## src/rtl/axi_lite_write_regs.sv

```systemverilog
// AXI4-Lite write-only slave: terminates AW/W/B into a bank of control
// registers, with byte strobes, SLVERR on out-of-range words, per-register
// write pulses and a debug view of the handshake FSM.
module axi_lite_write_regs #(
    parameter int unsigned DATA_WIDTH = 32,
    parameter int unsigned ADDR_WIDTH = 8,
    parameter int unsigned NUM_REGS   = 4
) (
    input  logic                           clk,
    input  logic                           rst_n,
    input  logic [ADDR_WIDTH-1:0]          s_awaddr,
    input  logic                           s_awvalid,
    output logic                           s_awready,
    input  logic [DATA_WIDTH-1:0]          s_wdata,
    input  logic [DATA_WIDTH/8-1:0]        s_wstrb,
    input  logic                           s_wvalid,
    output logic                           s_wready,
    output logic [1:0]                     s_bresp,
    output logic                           s_bvalid,
    input  logic                           s_bready,
    output logic [NUM_REGS*DATA_WIDTH-1:0] regs_out,
    output logic [NUM_REGS-1:0]            wr_pulse,
    output logic [1:0]                     fsm_state
);

    localparam int unsigned STRB_W = DATA_WIDTH / 8;
    localparam int unsigned OFFS_W = $clog2(STRB_W);
    localparam int unsigned IDX_W  = ADDR_WIDTH - OFFS_W;

    localparam logic [1:0] RESP_OKAY   = 2'b00;
    localparam logic [1:0] RESP_SLVERR = 2'b10;

    typedef enum logic [1:0] {
        IDLE         = 2'h0,
        DONE         = 2'h1,
        WAITING_DATA = 2'h2,
        WAITING_ADDR = 2'h3
    } state_e;

    state_e                  state_q, state_d;
    logic [IDX_W-1:0]        idx_q, idx_d;
    logic [DATA_WIDTH-1:0]   data_q, data_d;
    logic [STRB_W-1:0]       strb_q, strb_d;
    logic [1:0]              bresp_q, bresp_d;
    logic [NUM_REGS-1:0]     wr_pulse_q, wr_pulse_d;
    logic [DATA_WIDTH-1:0]   regs_q [NUM_REGS];

    logic                    commit_c;
    logic [IDX_W-1:0]        commit_idx_c;
    logic [DATA_WIDTH-1:0]   commit_data_c;
    logic [STRB_W-1:0]       commit_strb_c;
    logic [NUM_REGS-1:0]     hit_c;
    logic [IDX_W-1:0]        aw_idx_c;
    logic                    unused_addr_lsb;

    // Word index of the incoming address; byte-offset bits are don't-care
    assign aw_idx_c        = s_awaddr[ADDR_WIDTH-1:OFFS_W];
    assign unused_addr_lsb = ^s_awaddr[OFFS_W-1:0];

    // Next-state, capture and commit decode
    always_comb begin
        state_d       = state_q;
        idx_d         = idx_q;
        data_d        = data_q;
        strb_d        = strb_q;
        commit_c      = 1'b0;
        commit_idx_c  = idx_q;
        commit_data_c = data_q;
        commit_strb_c = strb_q;
        case (state_q)
            IDLE: begin
                if (s_awvalid && s_wvalid) begin
                    idx_d         = aw_idx_c;
                    data_d        = s_wdata;
                    strb_d        = s_wstrb;
                    commit_c      = 1'b1;
                    commit_idx_c  = aw_idx_c;
                    commit_data_c = s_wdata;
                    commit_strb_c = s_wstrb;
                    state_d       = DONE;
                end else if (s_awvalid) begin
                    idx_d   = aw_idx_c;
                    state_d = WAITING_DATA;
                end else if (s_wvalid) begin
                    data_d  = s_wdata;
                    strb_d  = s_wstrb;
                    state_d = WAITING_ADDR;
                end
            end
            WAITING_DATA: begin
                if (s_wvalid) begin
                    data_d        = s_wdata;
                    strb_d        = s_wstrb;
                    commit_c      = 1'b1;
                    commit_data_c = s_wdata;
                    commit_strb_c = s_wstrb;
                    state_d       = DONE;
                end
            end
            WAITING_ADDR: begin
                if (s_awvalid) begin
                    idx_d        = aw_idx_c;
                    commit_c     = 1'b1;
                    commit_idx_c = aw_idx_c;
                    state_d      = DONE;
                end
            end
            DONE: begin
                if (s_bready) begin
                    state_d = IDLE;
                end
            end
            default: state_d = IDLE;
        endcase
    end

    // Register select and response for the commit cycle
    always_comb begin
        hit_c = '0;
        for (int unsigned i = 0; i < NUM_REGS; i++) begin
            hit_c[i] = commit_c && (commit_idx_c == IDX_W'(i));
        end
        wr_pulse_d = hit_c;
        bresp_d    = bresp_q;
        if (commit_c) begin
            bresp_d = (|hit_c) ? RESP_OKAY : RESP_SLVERR;
        end
    end

    // FSM state, captured transaction and response registers
    always_ff @(posedge clk or negedge rst_n) begin
        if (!rst_n) begin
            state_q    <= IDLE;
            idx_q      <= '0;
            data_q     <= '0;
            strb_q     <= '0;
            bresp_q    <= RESP_OKAY;
            wr_pulse_q <= '0;
        end else begin
            state_q    <= state_d;
            idx_q      <= idx_d;
            data_q     <= data_d;
            strb_q     <= strb_d;
            bresp_q    <= bresp_d;
            wr_pulse_q <= wr_pulse_d;
        end
    end

    // Register bank with byte-strobe merge
    always_ff @(posedge clk or negedge rst_n) begin
        if (!rst_n) begin
            for (int unsigned i = 0; i < NUM_REGS; i++) begin
                regs_q[i] <= '0;
            end
        end else begin
            for (int unsigned i = 0; i < NUM_REGS; i++) begin
                if (hit_c[i]) begin
                    for (int unsigned b = 0; b < STRB_W; b++) begin
                        if (commit_strb_c[b]) begin
                            regs_q[i][b*8 +: 8] <= commit_data_c[b*8 +: 8];
                        end
                    end
                end
            end
        end
    end

    // Flatten the register bank onto the export bus
    for (genvar g = 0; g < NUM_REGS; g++) begin : g_regs_out
        assign regs_out[g*DATA_WIDTH +: DATA_WIDTH] = regs_q[g];
    end

    assign s_awready = (state_q == IDLE) || (state_q == WAITING_ADDR);
    assign s_wready  = (state_q == IDLE) || (state_q == WAITING_DATA);
    assign s_bvalid  = (state_q == DONE);
    assign s_bresp   = bresp_q;
    assign wr_pulse  = wr_pulse_q;
    assign fsm_state = state_q;

endmodule
```

## config.mk

```make
export PLATFORM = asap7
export DESIGN_NAME = axi_lite_write_regs
export DESIGN_NICKNAME = d
export VERILOG_FILES = /design/src/rtl/axi_lite_write_regs.sv
export SDC_FILE = /design/constraint.sdc
export NUM_CORES = 1
export LEC_CHECK = 0
export BUFFER_PORTS_ARGS = -buffer_cell BUFx2_ASAP7_75t_R
export CAP_MARGIN = 30
export CORE_UTILIZATION = 45
export CORNER = TC
export DETAILED_ROUTE_END_ITERATION = 8
export GPL_ROUTABILITY_DRIVEN = 0
export PLACE_DENSITY_LB_ADDON = 0.05
export SKIP_LAST_GASP = 1
export SYNTH_ARGS = -nofsm -noshare
export SYNTH_HDL_FRONTEND = slang
export SYNTH_SLANG_ARGS = --single-unit
```

## constraint.sdc

```tcl
# times in ps, capacitances in fF
create_clock -name clk -period 1030 [get_ports clk]
set_clock_uncertainty 5 [all_clocks]
set_input_delay 206 -clock clk [delete_from_list [all_inputs] [get_ports clk]]
set_output_delay 206 -clock clk [all_outputs]
set_load 1 [all_outputs]
```

Word level (Yosys, flattened, before mapping)
Cells that the tools add are included.

Register bits: 178. Bits of input ports: 49. Logic and storage cells: 92.

Equality and inequality tests: 11. Multiplexer cells: 29. Reductions and logical operators: 30.

Operators with widths (number): $mux 32 (4); $pmux 32 s2 (2); $reduce_and 2->1 (17); $pmux 6 s2 (2); $mux 6 (3); $mux 4 (4); $pmux 4 s2 (2); $mux 2 (7); $eq 6x2->1 const B (2); $pmux 2 s4 (1); $eq 6x1->1 const B (1); $logic_not 6->1 (1); $logic_and 1x1->1 (5); $eq 2x2->1 const B (2); $ne 2x2->1 const B (2); $ne 4x4->1 const B (1); $reduce_and 4->1 (1); $reduce_bool 2->1 (2); $reduce_or 4->1 (1); $mux 1 (3); $ne 3x3->1 const B (1); $pmux 1 s3 (1); $eq 2x1->1 const B (1); $logic_not 2->1 (1); 2 further kinds (3).

Longest topological paths before layout
Gate-level depths: netlist (run 1).

Depth in word-level cells: 7. Gate-level depth with buffers: 9. Mapped depth without buffers: 6.

Worst setup path before layout (run 1)
OpenSTA, ideal clock, no wires.

Path type: in2reg. From: input s_wvalid. To: register regs_q, in the netlist regs_out[102]. Arrival time: 434.3 ps. Slack: 564.5 ps. Cell stages on the path: 9. Path buffers: 3. Cell sequence: NAND2x1 BUFx6f AO21x1 AOI211x1 AND2x2 BUFx6f BUFx12f AND3x1 AOI21x1.

Word-level cells in the longest chain between the ends: 6.

Ends and longest elaborated chain: start: declaration (line 16) `input logic s_wvalid,`; $logic_and 1x1->1 (line 72) `if (s_awvalid && s_wvalid) begin`; $mux 6 (line 72); $pmux 6 s2 (line 70) `case (state_q)`; $eq 6x2->1 (line 121) `hit_c[i] = commit_c && (commit_idx_c == IDX_W'(i));`; $logic_and 1x1->1 (line 121); $reduce_and 2->1 (no line); end signal: indexed assignment (line 160) `regs_q[i][b*8 +: 8] <= commit_data_c[b*8 +: 8];`; end: declaration (line 46) `logic [DATA_WIDTH-1:0] regs_q [NUM_REGS];`.

Parallel ways exist; a longest one is shown, timed or not. A chain may end at the register's enable or synchronous reset.

Worst setup path after layout (run 1)
From: input s_wvalid. To: register regs_q, in the netlist regs_out[29].

Word-level cells in the longest chain between the ends: 6.

Ends and longest elaborated chain (line): $logic_and 1x1->1 (72); $mux 6 (72); $pmux 6 s2 (70); $logic_not 6->1 (121); $logic_and 1x1->1 (121); $reduce_and 2->1 (no line).

Parallel ways exist; a longest one is shown, timed or not.

==> impl_metrics.yaml, run 1 <==
route:
  drt_iter0_drc: 266
  drtPass1Iterations: 3
  drt.antenna.violating_nets: 0
  wl_per_cell_microns: 2.101
  vias: 8982
  viasPerCell: 6.728
  drcViolationCount: 0
  wirelength_microns: 2805
clocking:
  cts_resized: 0
  clk_latency_ps: 87
  clock_path_buffers: 2
  cts.sinks: 177
  numCtsBuffers: 17
  cts_setup_buffers: 0
  root_buffer: "BUFx4"
  ctsHoldBuffers: 0
  clk_pin_slew_ps: 20
  cts_tree: "done"
  htree_levels: 4
die:
  rows: 62
  core_area_sq_um: 282.9
  die_w_microns: 18.95
  initial_utilization_pct: 45.69
  dieArea_sq_um: 359.0
  fp.dieH_microns: 18.95
  io_pins: 188
hold_path:
  hp-class: "reg -> reg"
synth:
  netlist.area_leader.share_pct: 51.91
  synthesis.instances: 861
  ys_warn_count: 1
  synth_area_leaders: "DFFASRHQNx1 (52%), AOI21x1 (13%), AND3x1 (6.3%)"
  syn_avg_cell_area_sq_um: 0.1501
  synth_top_area_cell: "DFFASRHQNx1"
  synthesis.area_sq_um: 129.3
  ys_seq_area_share_pct: 51.91
  netlist-cell-type-count: 39
  ys_ff_latch: 177
placed_design:
  pre_cts_ws_ps: 379.1
  dpl_cell_area_sq_um: 149.6
  io_buffers: 184
  hpwl_microns: 1983
sta:
  timing.final.ws_setup_ps: 470.6
  max_freq_mhz: 1788
  final-hold-violation-count: 0
  fin_crit_ps: 559.4
  worst_slew_pin_slew_ps: 242.6
  slew_headroom_pct: 24.20
  rsz0062_at_grt: "no"
  timing.final.crit_share_pct: 54.31
  setup_tns_ps: 0
  setup_viol: 0
  slew_viol_final: 0
critical_path:
  end_kind: "flip-flop"
  cp.required_ps: 1085
  critPathLaunchType: "input port"
  cp_max_fo: 71
  crit_type: "in -> reg"
  cp.arrival_ps: 614
power_and_ir_drop:
  power_per_cell_area_mw_per_mm2: 5991
  power.total_mw: 0.9299
  peakVddDrop_v: 0.001762
  p_leak_nw: 116.9
global_route:
  grt_start_max_net_pins: 107
  gr-total-overflow: 0
  grt_pass1_vias: 8131
  grt_usage_pct: 9.460
  grt_first_pass_wirelength_microns: 4328
cells_and_area:
  drive_above_1_share_pct: 27.33
  syn_to_final_growth_pct: 20.08
  nNetsFinal: 1247
  diodes: 0
  final_area_sq_um: 155.2
run_status:
  status: "finished, final reports clean"
job:
  cap_violations: 0
## critical path, cell delays in order
cell	delay, ps
BUFx2	23
AND2x4	62
AO21x1	41
AO32x2	39
AND4x1	89
BUFx3	63
NAND2x2	36
AOI21x1	20
## per-layer routing
layer | part of all wire (%) | wire length (microns) | vias to the layer above | global-route usage [%]
M7 | 0 | 0 | - | 0
M6 | 0 | 0 | 0 | 0
M5 | 3.5 | 98 | 0 | 2.716
M4 | 7.8 | 219 | 119 | 2.727
M3 | 48 | 1359 | 493 | 18.43
M2 | 40 | 1128 | 5073 | 22.76
M1 | - | - | 3297 | -
## cells in the final DEF, fill, tap and decap left out, drive strengths merged, types with 2 or more instances in the layout
cell	n
INV	152
AND4	5
OA21	61
DFFASRHQN	177
AND3	93
AOI21	148
AND2	20
NAND2	52
AOI22	2
BUF	211
AO21	49
OA211	3
AO32	2
TIEHI	177
OR2	2
XNOR2	2
NOR2	42
AO31	2
## through the flow
stage	utilization, %	cells	hold slack (ps)
2_1_floorplan	-	1037	51.11
3_3_place_gp	52.88	1303	52.65
3_5_place_dp	52.88	1303	52.87
4_1_cts	54.86	1335	52.33
5_1_grt	54.86	1335	53.36
6_report	54.86	1335	51.73
## cell usage after synthesis
cell / count
OR2x2: 2
AND4x1: 5
NAND2x2: 11
AND3x1: 93
OA31x2: 1
NOR2x1: 41
INVx1: 140
AOI211x1: 1
AOI22x1: 2
BUFx2: 26
AOI21x1: 148
NAND3x1: 1
XNOR2x2: 2
BUFx6f: 10
OR3x1: 1
AO32x2: 1
OA211x2: 3
BUFx4f: 3
NOR3x1: 1
TIELOx1: 1
INVx3: 1
OR5x2: 1
NOR2x2: 1
DFFASRHQNx1: 177
AND2x4: 6
BUFx12f: 3
AO21x1: 49
BUFx3: 5
INVx4: 1
AND2x2: 14
AND5x2: 1
OA21x2: 61
AO32x1: 1
NAND2x1: 41
AO222x2: 1
INVx2: 1
OAI21x1: 1
TIEHIx1: 1
AO31x2: 2
## path summary, 6_finish.rpt
| check | startpoint | to | slack, ps | depth (start not counted) |
|---|---|---|---|---|
| max | s_wvalid | regs_out[29] | 471 | 8 |
| min | regs_out[1] | regs_out[1] | 52 | 1 |
| max reg2reg | fsm_state[0] | regs_out[29] | 490 | 7 |
| min reg2reg | regs_out[1] | regs_out[1] | 52 | 1 |
| max in group asynchronous | rst_n | regs_out[122] | 744 | 2 |
| min in group asynchronous | rst_n | regs_out[66] | 112 | 1 |
## flip-flops by register name (all words and copies together) (netlist names)
register,flops
s_bresp,1
strb_q,4
fsm_state,2
data_q,32
regs_out,128
wr_pulse,4
idx_q,6
## kinds of logic after synthesis
logic type / share of synthesized area, %
buffers and inverters: 8.719
other: 0.06767
flip-flops: 51.91
AO/OA/AOI/OAI: 23.07
AND/OR/NAND/NOR: 15.99
XOR/XNOR: 0.2481
## report_power, final
group          switching (mW)  internal [mW]  total [mW]
registers              0.0601          0.316       0.376
clock network          0.0833         0.0926       0.176
logic                   0.216          0.162       0.378
total                   0.359          0.571       0.930
## cell type report
class	count	area (sq um)
fill	1673	127.7
sequential	177	67.10
multi-input combinational	492	50.81
timing repair buffer	189	13.95
tie	178	7.786
inverter	143	6.342
clock buffer	22	4.330
tap	124	3.616
clock inverter	10	1.283
Note: power is estimated with default switching activity, not from simulation.
==> run 2, diff against run 1 <==
==> constraint.sdc (replaced) <==
# times in ps, capacitances in fF
create_clock -name clk -period 510 [get_ports clk]
set_clock_uncertainty 5 [all_clocks]
set_input_delay 102 -clock clk [delete_from_list [all_inputs] [get_ports clk]]
set_output_delay 102 -clock clk [all_outputs]
set_load 1 [all_outputs]
==> run 2 against run 1 <==
Against the previous run:
- register-to-register slack worse by 400 ps
- critical path depth down 1
- clock power up 85%
- hold slack worse by 34 ps
- routed wire length down 1.8%
- final cell count up 1.0%
- critical endpoint is now regs_out[67]
- largest cell class unchanged
==> impl_metrics.yaml, run 2 (synthesis gave the netlist of run 1 again) <==
power_and_ir_drop:
  p_leak_nw: 119.0
  power.total_mw: 1.869
  peakVddDrop_v: 0.003967
  power_per_cell_area_mw_per_mm2: 11960
sta:
  setup_tns_ps: 0
  setup_viol: 0
  worst_slew_pin_slew_ps: 263.0
  fin_crit_ps: 419.0
  fin_hold_ws_ps: 18.10
  timing.final.ws_setup_ps: 90.99
  final-hold-violation-count: 0
  rsz0062_at_grt: "no"
  max_freq_mhz: 2387
  slew_headroom_pct: 17.80
  timing.final.crit_share_pct: 82.16
  slew_viol_final: 0
placed_design:
  io_buffers: 184
  hpwl_microns: 2019
  pre_cts_ws_ps: 67.72
  dp.cells: 1317
  dpl_cell_area_sq_um: 151.2
clocking:
  numCtsBuffers: 17
  htree_levels: 4
  ctsHoldBuffers: 0
  cts_resized: 0
  cts.sinks: 177
  root_buffer: "BUFx4"
  clock_path_buffers: 2
  clk_pin_slew_ps: 19
  cts_tree: "done"
  clk_latency_ps: 87
  cts_setup_buffers: 0
critical_path:
  rrSetupSlack_ps: 91
  critPathLaunchType: "flip-flop"
  startpoint: "fsm_state[0]"
  setup.worst_path.end: "regs_out[67]"
  worst_r2r_endpoint: "regs_out[67]"
  cp.required_ps: 570
  crit_type: "reg -> reg"
  end_kind: "flip-flop"
  reg2reg_from: "fsm_state[0]"
  reg2regPathDepth: 7
  cp.arrival_ps: 479
  cp_max_fo: 14
cells_and_area:
  drive_above_1_share_pct: 28.16
  syn_to_final_growth_pct: 20.95
  largest_reg_flops: 128
  fin_util_pct: 55.26
  diodes: 0
  fill_cells: 1598
  mostFrequentLayoutCells: "BUFx2 (186), DFFASRHQNx1 (177), TIEHIx1 (177)"
  layout_commonest_cell: "BUFx2"
  nNetsFinal: 1261
  final_area_sq_um: 156.3
  layout.cells.non_filler: 1349
route:
  m3_length_microns: 1322
  m4_length_microns: 238
  drcViolationCount: 0
  vias: 8915
  wl_per_cell_microns: 2.042
  drt.antenna.violating_nets: 0
  drtPass1Iterations: 4
  drt_iter0_drc: 225
  viasPerCell: 6.609
  wirelength_microns: 2755
  wl_m2_microns: 1079
global_route:
  gr-total-overflow: 0
  grt_pass1_vias: 8155
  grt_start_max_net_pins: 87
  grt_usage_pct: 9.420
  grt_first_pass_wirelength_microns: 4324
die:
  io_pins: 188
  rows: 62
  dieArea_sq_um: 359.0
  initial_utilization_pct: 45.69
  core_area_sq_um: 282.9
  die_w_microns: 18.95
  fp.dieH_microns: 18.95
hold_path:
  hp-class: "in -> reg"
  hold_start: "s_bready"
run_status:
  status: "finished, final reports clean"
job:
  cap_violations: 0
run 2: cell count changes in the layout (fill, tap and decap cells not counted), moves of 3 or more:
cell,change
BUFx3,+7
BUFx6f,+7
INVx4,+5
INVx5,-5
BUFx10,-3
BUFx2,+3
run 2: power breakdown:
part           internal (mW)  total, mW  switching (mW)
Combinational          0.347      0.785           0.437
Clock                  0.166      0.325           0.159
Sequential             0.638      0.760           0.122
Total                   1.15       1.87           0.718
run 2: how the worst min path moves through the flow:
stage	slack, ps	end	cells after the start
global placement	53	regs_out[86]	1
detailed placement	53	regs_out[67]	1
finish	18	fsm_state[0]	2
CTS	15	fsm_state[0]	2
floorplan	51	regs_out[102]	1
global route	13	fsm_state[0]	2
run 2: layout make-up:
cell class / instances / area [sq um] / area share, %
flip-flops and latches: 177 / 67.10 / 42.92
multi-input cells: 492 / 50.81 / 32.50
repair buffers: 203 / 15.59 / 9.969
tie cells: 178 / 7.786 / 4.980
inverters: 143 / 6.342 / 4.057
clock buffers: 22 / 3.937 / 2.518
well taps: 124 / 3.616 / 2.313
clock inverters: 10 / 1.166 / 0.7461
run 2: worst max-delay path, stage by stage (launching register included):
cell         delay, ps
DFFASRHQNx1        109
NAND2x1             44
AO21x1              51
OR2x2               34
AND5x2              61
BUFx3               42
NAND2x2             28
AOI21x1             18
run 2: metal layers:
| metal | track usage [%] | up-vias |
|---|---|---|
| M2 | 22.58 | 4961 |
| M7 | 0 | - |
| M6 | 0 | 0 |
| M5 | 2.976 | 2 |
| M1 | - | 3325 |
| M3 | 18.03 | 497 |
| M4 | 2.965 | 130 |
==> run 3, diff against run 2 <==
--- a/config.mk
+++ b/config.mk
@@ -5,6 +5,7 @@
 export SDC_FILE = /design/constraint.sdc
 export NUM_CORES = 1
 export LEC_CHECK = 0
+export ABC_AREA = 1
 export BUFFER_PORTS_ARGS = -buffer_cell BUFx2_ASAP7_75t_R
 export CAP_MARGIN = 30
 export CORE_UTILIZATION = 45
==> constraint.sdc (replaced) <==
# times in ps, capacitances in fF
create_clock -name clk -period 420 [get_ports clk]
set_clock_uncertainty 5 [all_clocks]
set_input_delay 84 -clock clk [delete_from_list [all_inputs] [get_ports clk]]
set_output_delay 84 -clock clk [all_outputs]
set_load 1 [all_outputs]
==> run 3 against run 2 <==
Against the previous run:
- sequential share of layout area shrank 5.8 points
- setup slack lost 66 ps
- routed wire length grew 23%
- hold slack lost 14 ps
- non-clock buffer count grew 12
- maximum frequency grew 6.1%
- critical path type unchanged
- largest cell class is now multi-input gates
- largest power group unchanged
==> impl_metrics.yaml, run 3 <==
synth:
  synthArstFlopShare_pct: 100.0
  synth_top_area_cell: "DFFASRHQNx1"
  netlist-cell-type-count: 30
  ys_seq_area_share_pct: 44.15
  synthesis.instances: 1128
  ys_ff_latch: 177
  ys_warn_count: 1
  yosys-top-cells-count: "INVx1 (230), NOR2x1 (216), DFFASRHQNx1 (177)"
  syn_avg_cell_area_sq_um: 0.1347
  netlist.area_leader.share_pct: 44.15
  synth-main-ff-cell: "DFFASRHQNx1"
  synthesis.area_sq_um: 152.0
  yosysMostFrequentCell: "INVx1"
  synth_area_leaders: "DFFASRHQNx1 (44%), NOR2x1 (12%), OAI21x1 (11%)"
critical_path:
  cp.arrival_ps: 457
  worst_r2r_endpoint: "regs_out[5]"
  cp_max_fo: 8
  reg2regPathDepth: 12
  rrSetupSlack_ps: 25
  cp.required_ps: 481
  crit_type: "reg -> reg"
  critPathLaunchType: "flip-flop"
  reg2reg_from: "fsm_state[0]"
  end_kind: "flip-flop"
die:
  initial_utilization_pct: 45.89
  dieArea_sq_um: 415.2
  fp.dieH_microns: 20.38
  die_w_microns: 20.38
  rows: 67
  core_area_sq_um: 331.2
  io_pins: 188
route:
  drt.antenna.violating_nets: 0
  wl_m2_microns: 1383
  drt_iter0_drc: 243
  drtPass1Iterations: 4
  wl_per_cell_microns: 2.081
  wirelength_microns: 3392
  m4_length_microns: 288
  viasPerCell: 6.584
  m3_length_microns: 1584
  drcViolationCount: 0
  vias: 10730
global_route:
  grt_pass1_vias: 9622
  grt_first_pass_wirelength_microns: 5240
  grt_start_max_net_pins: 73
  grt_usage_pct: 10.10
  gr-total-overflow: 0
cells_and_area:
  layout_commonest_cell: "INVx1"
  fill_cells: 1918
  multi_input_area_sq_um: 68.95
  nNetsFinal: 1532
  syn_to_final_growth_pct: 18.99
  drive_above_1_share_pct: 19.79
  diodes: 0
  regArea_sq_um: 67.10
  mostFrequentLayoutCells: "INVx1 (229), NOR2x1 (216), BUFx2 (183)"
  largest_reg_flops: 128
placed_design:
  hpwl_microns: 2460
  io_buffers: 184
clocking:
  ctsHoldBuffers: 0
  root_buffer: "BUFx4"
  cts.sinks: 177
  htree_levels: 4
  cts_tree: "done"
  clk_latency_ps: 87
  numCtsBuffers: 17
  clk_pin_slew_ps: 17
  clock_path_buffers: 2
power_and_ir_drop:
  power_frac_comb_pct: 54.8
  p_leak_nw: 120.9
  peakVddDrop_v: 0.003972
  internal_power_mw: 1.556
  power.total_mw: 2.860
  power_per_cell_area_mw_per_mm2: 15820
  power_frac_seq_pct: 30.5
  clkPwrFrac_pct: 14.8
  p_switching_mw: 1.304
  switching_share_pct: 45.60
sta:
  max_freq_mhz: 2531
  final-hold-violation-count: 0
  timing.final.crit_share_pct: 94.06
  setup_tns_ps: 0
  worst_slew_pin_slew_ps: 197.7
  slew_headroom_pct: 38.21
  fin_crit_ps: 395.0
  rsz0062_at_grt: "no"
  slew_viol_final: 0
  setup_viol: 0
job:
  cap_violations: 0
hold_path:
  hp-class: "in -> async"
run_status:
  status: "finished, final reports clean"
run 3: area by class of cell:
type / count / area share [%]
multi-input cells: 656 / 38.13
clock inverters: 9 / 0.5725
tie cells: 178 / 4.306
clock buffers: 23 / 2.435
repair buffers: 215 / 9.450
well taps: 134 / 2.161
flip-flops and latches: 177 / 37.11
inverters: 238 / 5.838
run 3: cell families (layout without fill, tap and decap cells):
| kind of cell | after synthesis | count (layout) | share of synthesized area (%) |
|---|---|---|---|
| AOI/OAI and AO/OA | 347 | 347 | 25.23 |
| buffers and inverters | 293 | 485 | 10.42 |
| DFF | 177 | 177 | 44.15 |
| other | 2 | 178 | 0.05757 |
| and+or+nand+nor | 309 | 309 | 20.14 |
run 3: worst max-delay path, cell delays in order, from the launching register on:
cell         delay (ps)
DFFASRHQNx1          61
BUFx3                26
BUFx3                25
INVx2                17
NAND2x2              21
OAI21x1              24
NOR2x1               20
NOR2x2               25
INVx2                24
NOR2x2               36
NAND3x2              45
NOR2x1               23
NOR2x1               13
run 3: repair_timing:
item                                    CTS  global route
pin swaps                                 0             0
setup buffers                             2             1
resized for setup                         1             2
endpoints found under the setup margin    1            12
run 3: layer usage:
layer  vias up  part of all wire, %  global-route usage [%]
M7           -                    0                       0
M6           0                    0                       0
M5           2                  4.0                   2.903
M4         121                  8.5                   2.707
M3         534                   47                   19.31
M2        6029                   41                   24.79
M1        4046                    -                       -
run 3: power groups by stage:
| stage | logic [mW] | clock network [mW] | registers (mW) |
|---|---|---|---|
| after floorplan | 1.22 | 0 | 0.879 |
| after global placement | 1.55 | 0 | 0.889 |
| after detailed placement | 1.56 | 0 | 0.891 |
| after CTS | 1.57 | 0.429 | 0.876 |
| after global routing | 1.66 | 0.442 | 0.883 |
| final | 1.57 | 0.422 | 0.871 |
run 3: metrics by stage:
step	utilization [%]	area, sq um	setup WS, ps	instances	hold slack, ps
2_1_floorplan	-	159.7	49.14	1304	57.84
3_3_place_gp	52.85	175.0	3.939	1595	60.40
3_5_place_dp	52.85	175.0	0.9681	1595	60.44
4_1_cts	54.55	180.6	12.67	1629	5.872
5_1_grt	54.60	180.8	5.740	1630	4.038
6_report	54.60	180.8	24.97	1630	4.539
run 3: worst max-delay path by stage:
stage                       from            to  slack [ps]  cells after the start
floorplan              s_awvalid  regs_out[50]          49                     11
global placement    fsm_state[0]  regs_out[54]           4                      8
detailed placement  fsm_state[0]  regs_out[53]           1                      8
CTS                 fsm_state[1]     s_awready          13                      4
global route        fsm_state[0]   regs_out[4]           6                     12
finish              fsm_state[0]   regs_out[5]          25                     12
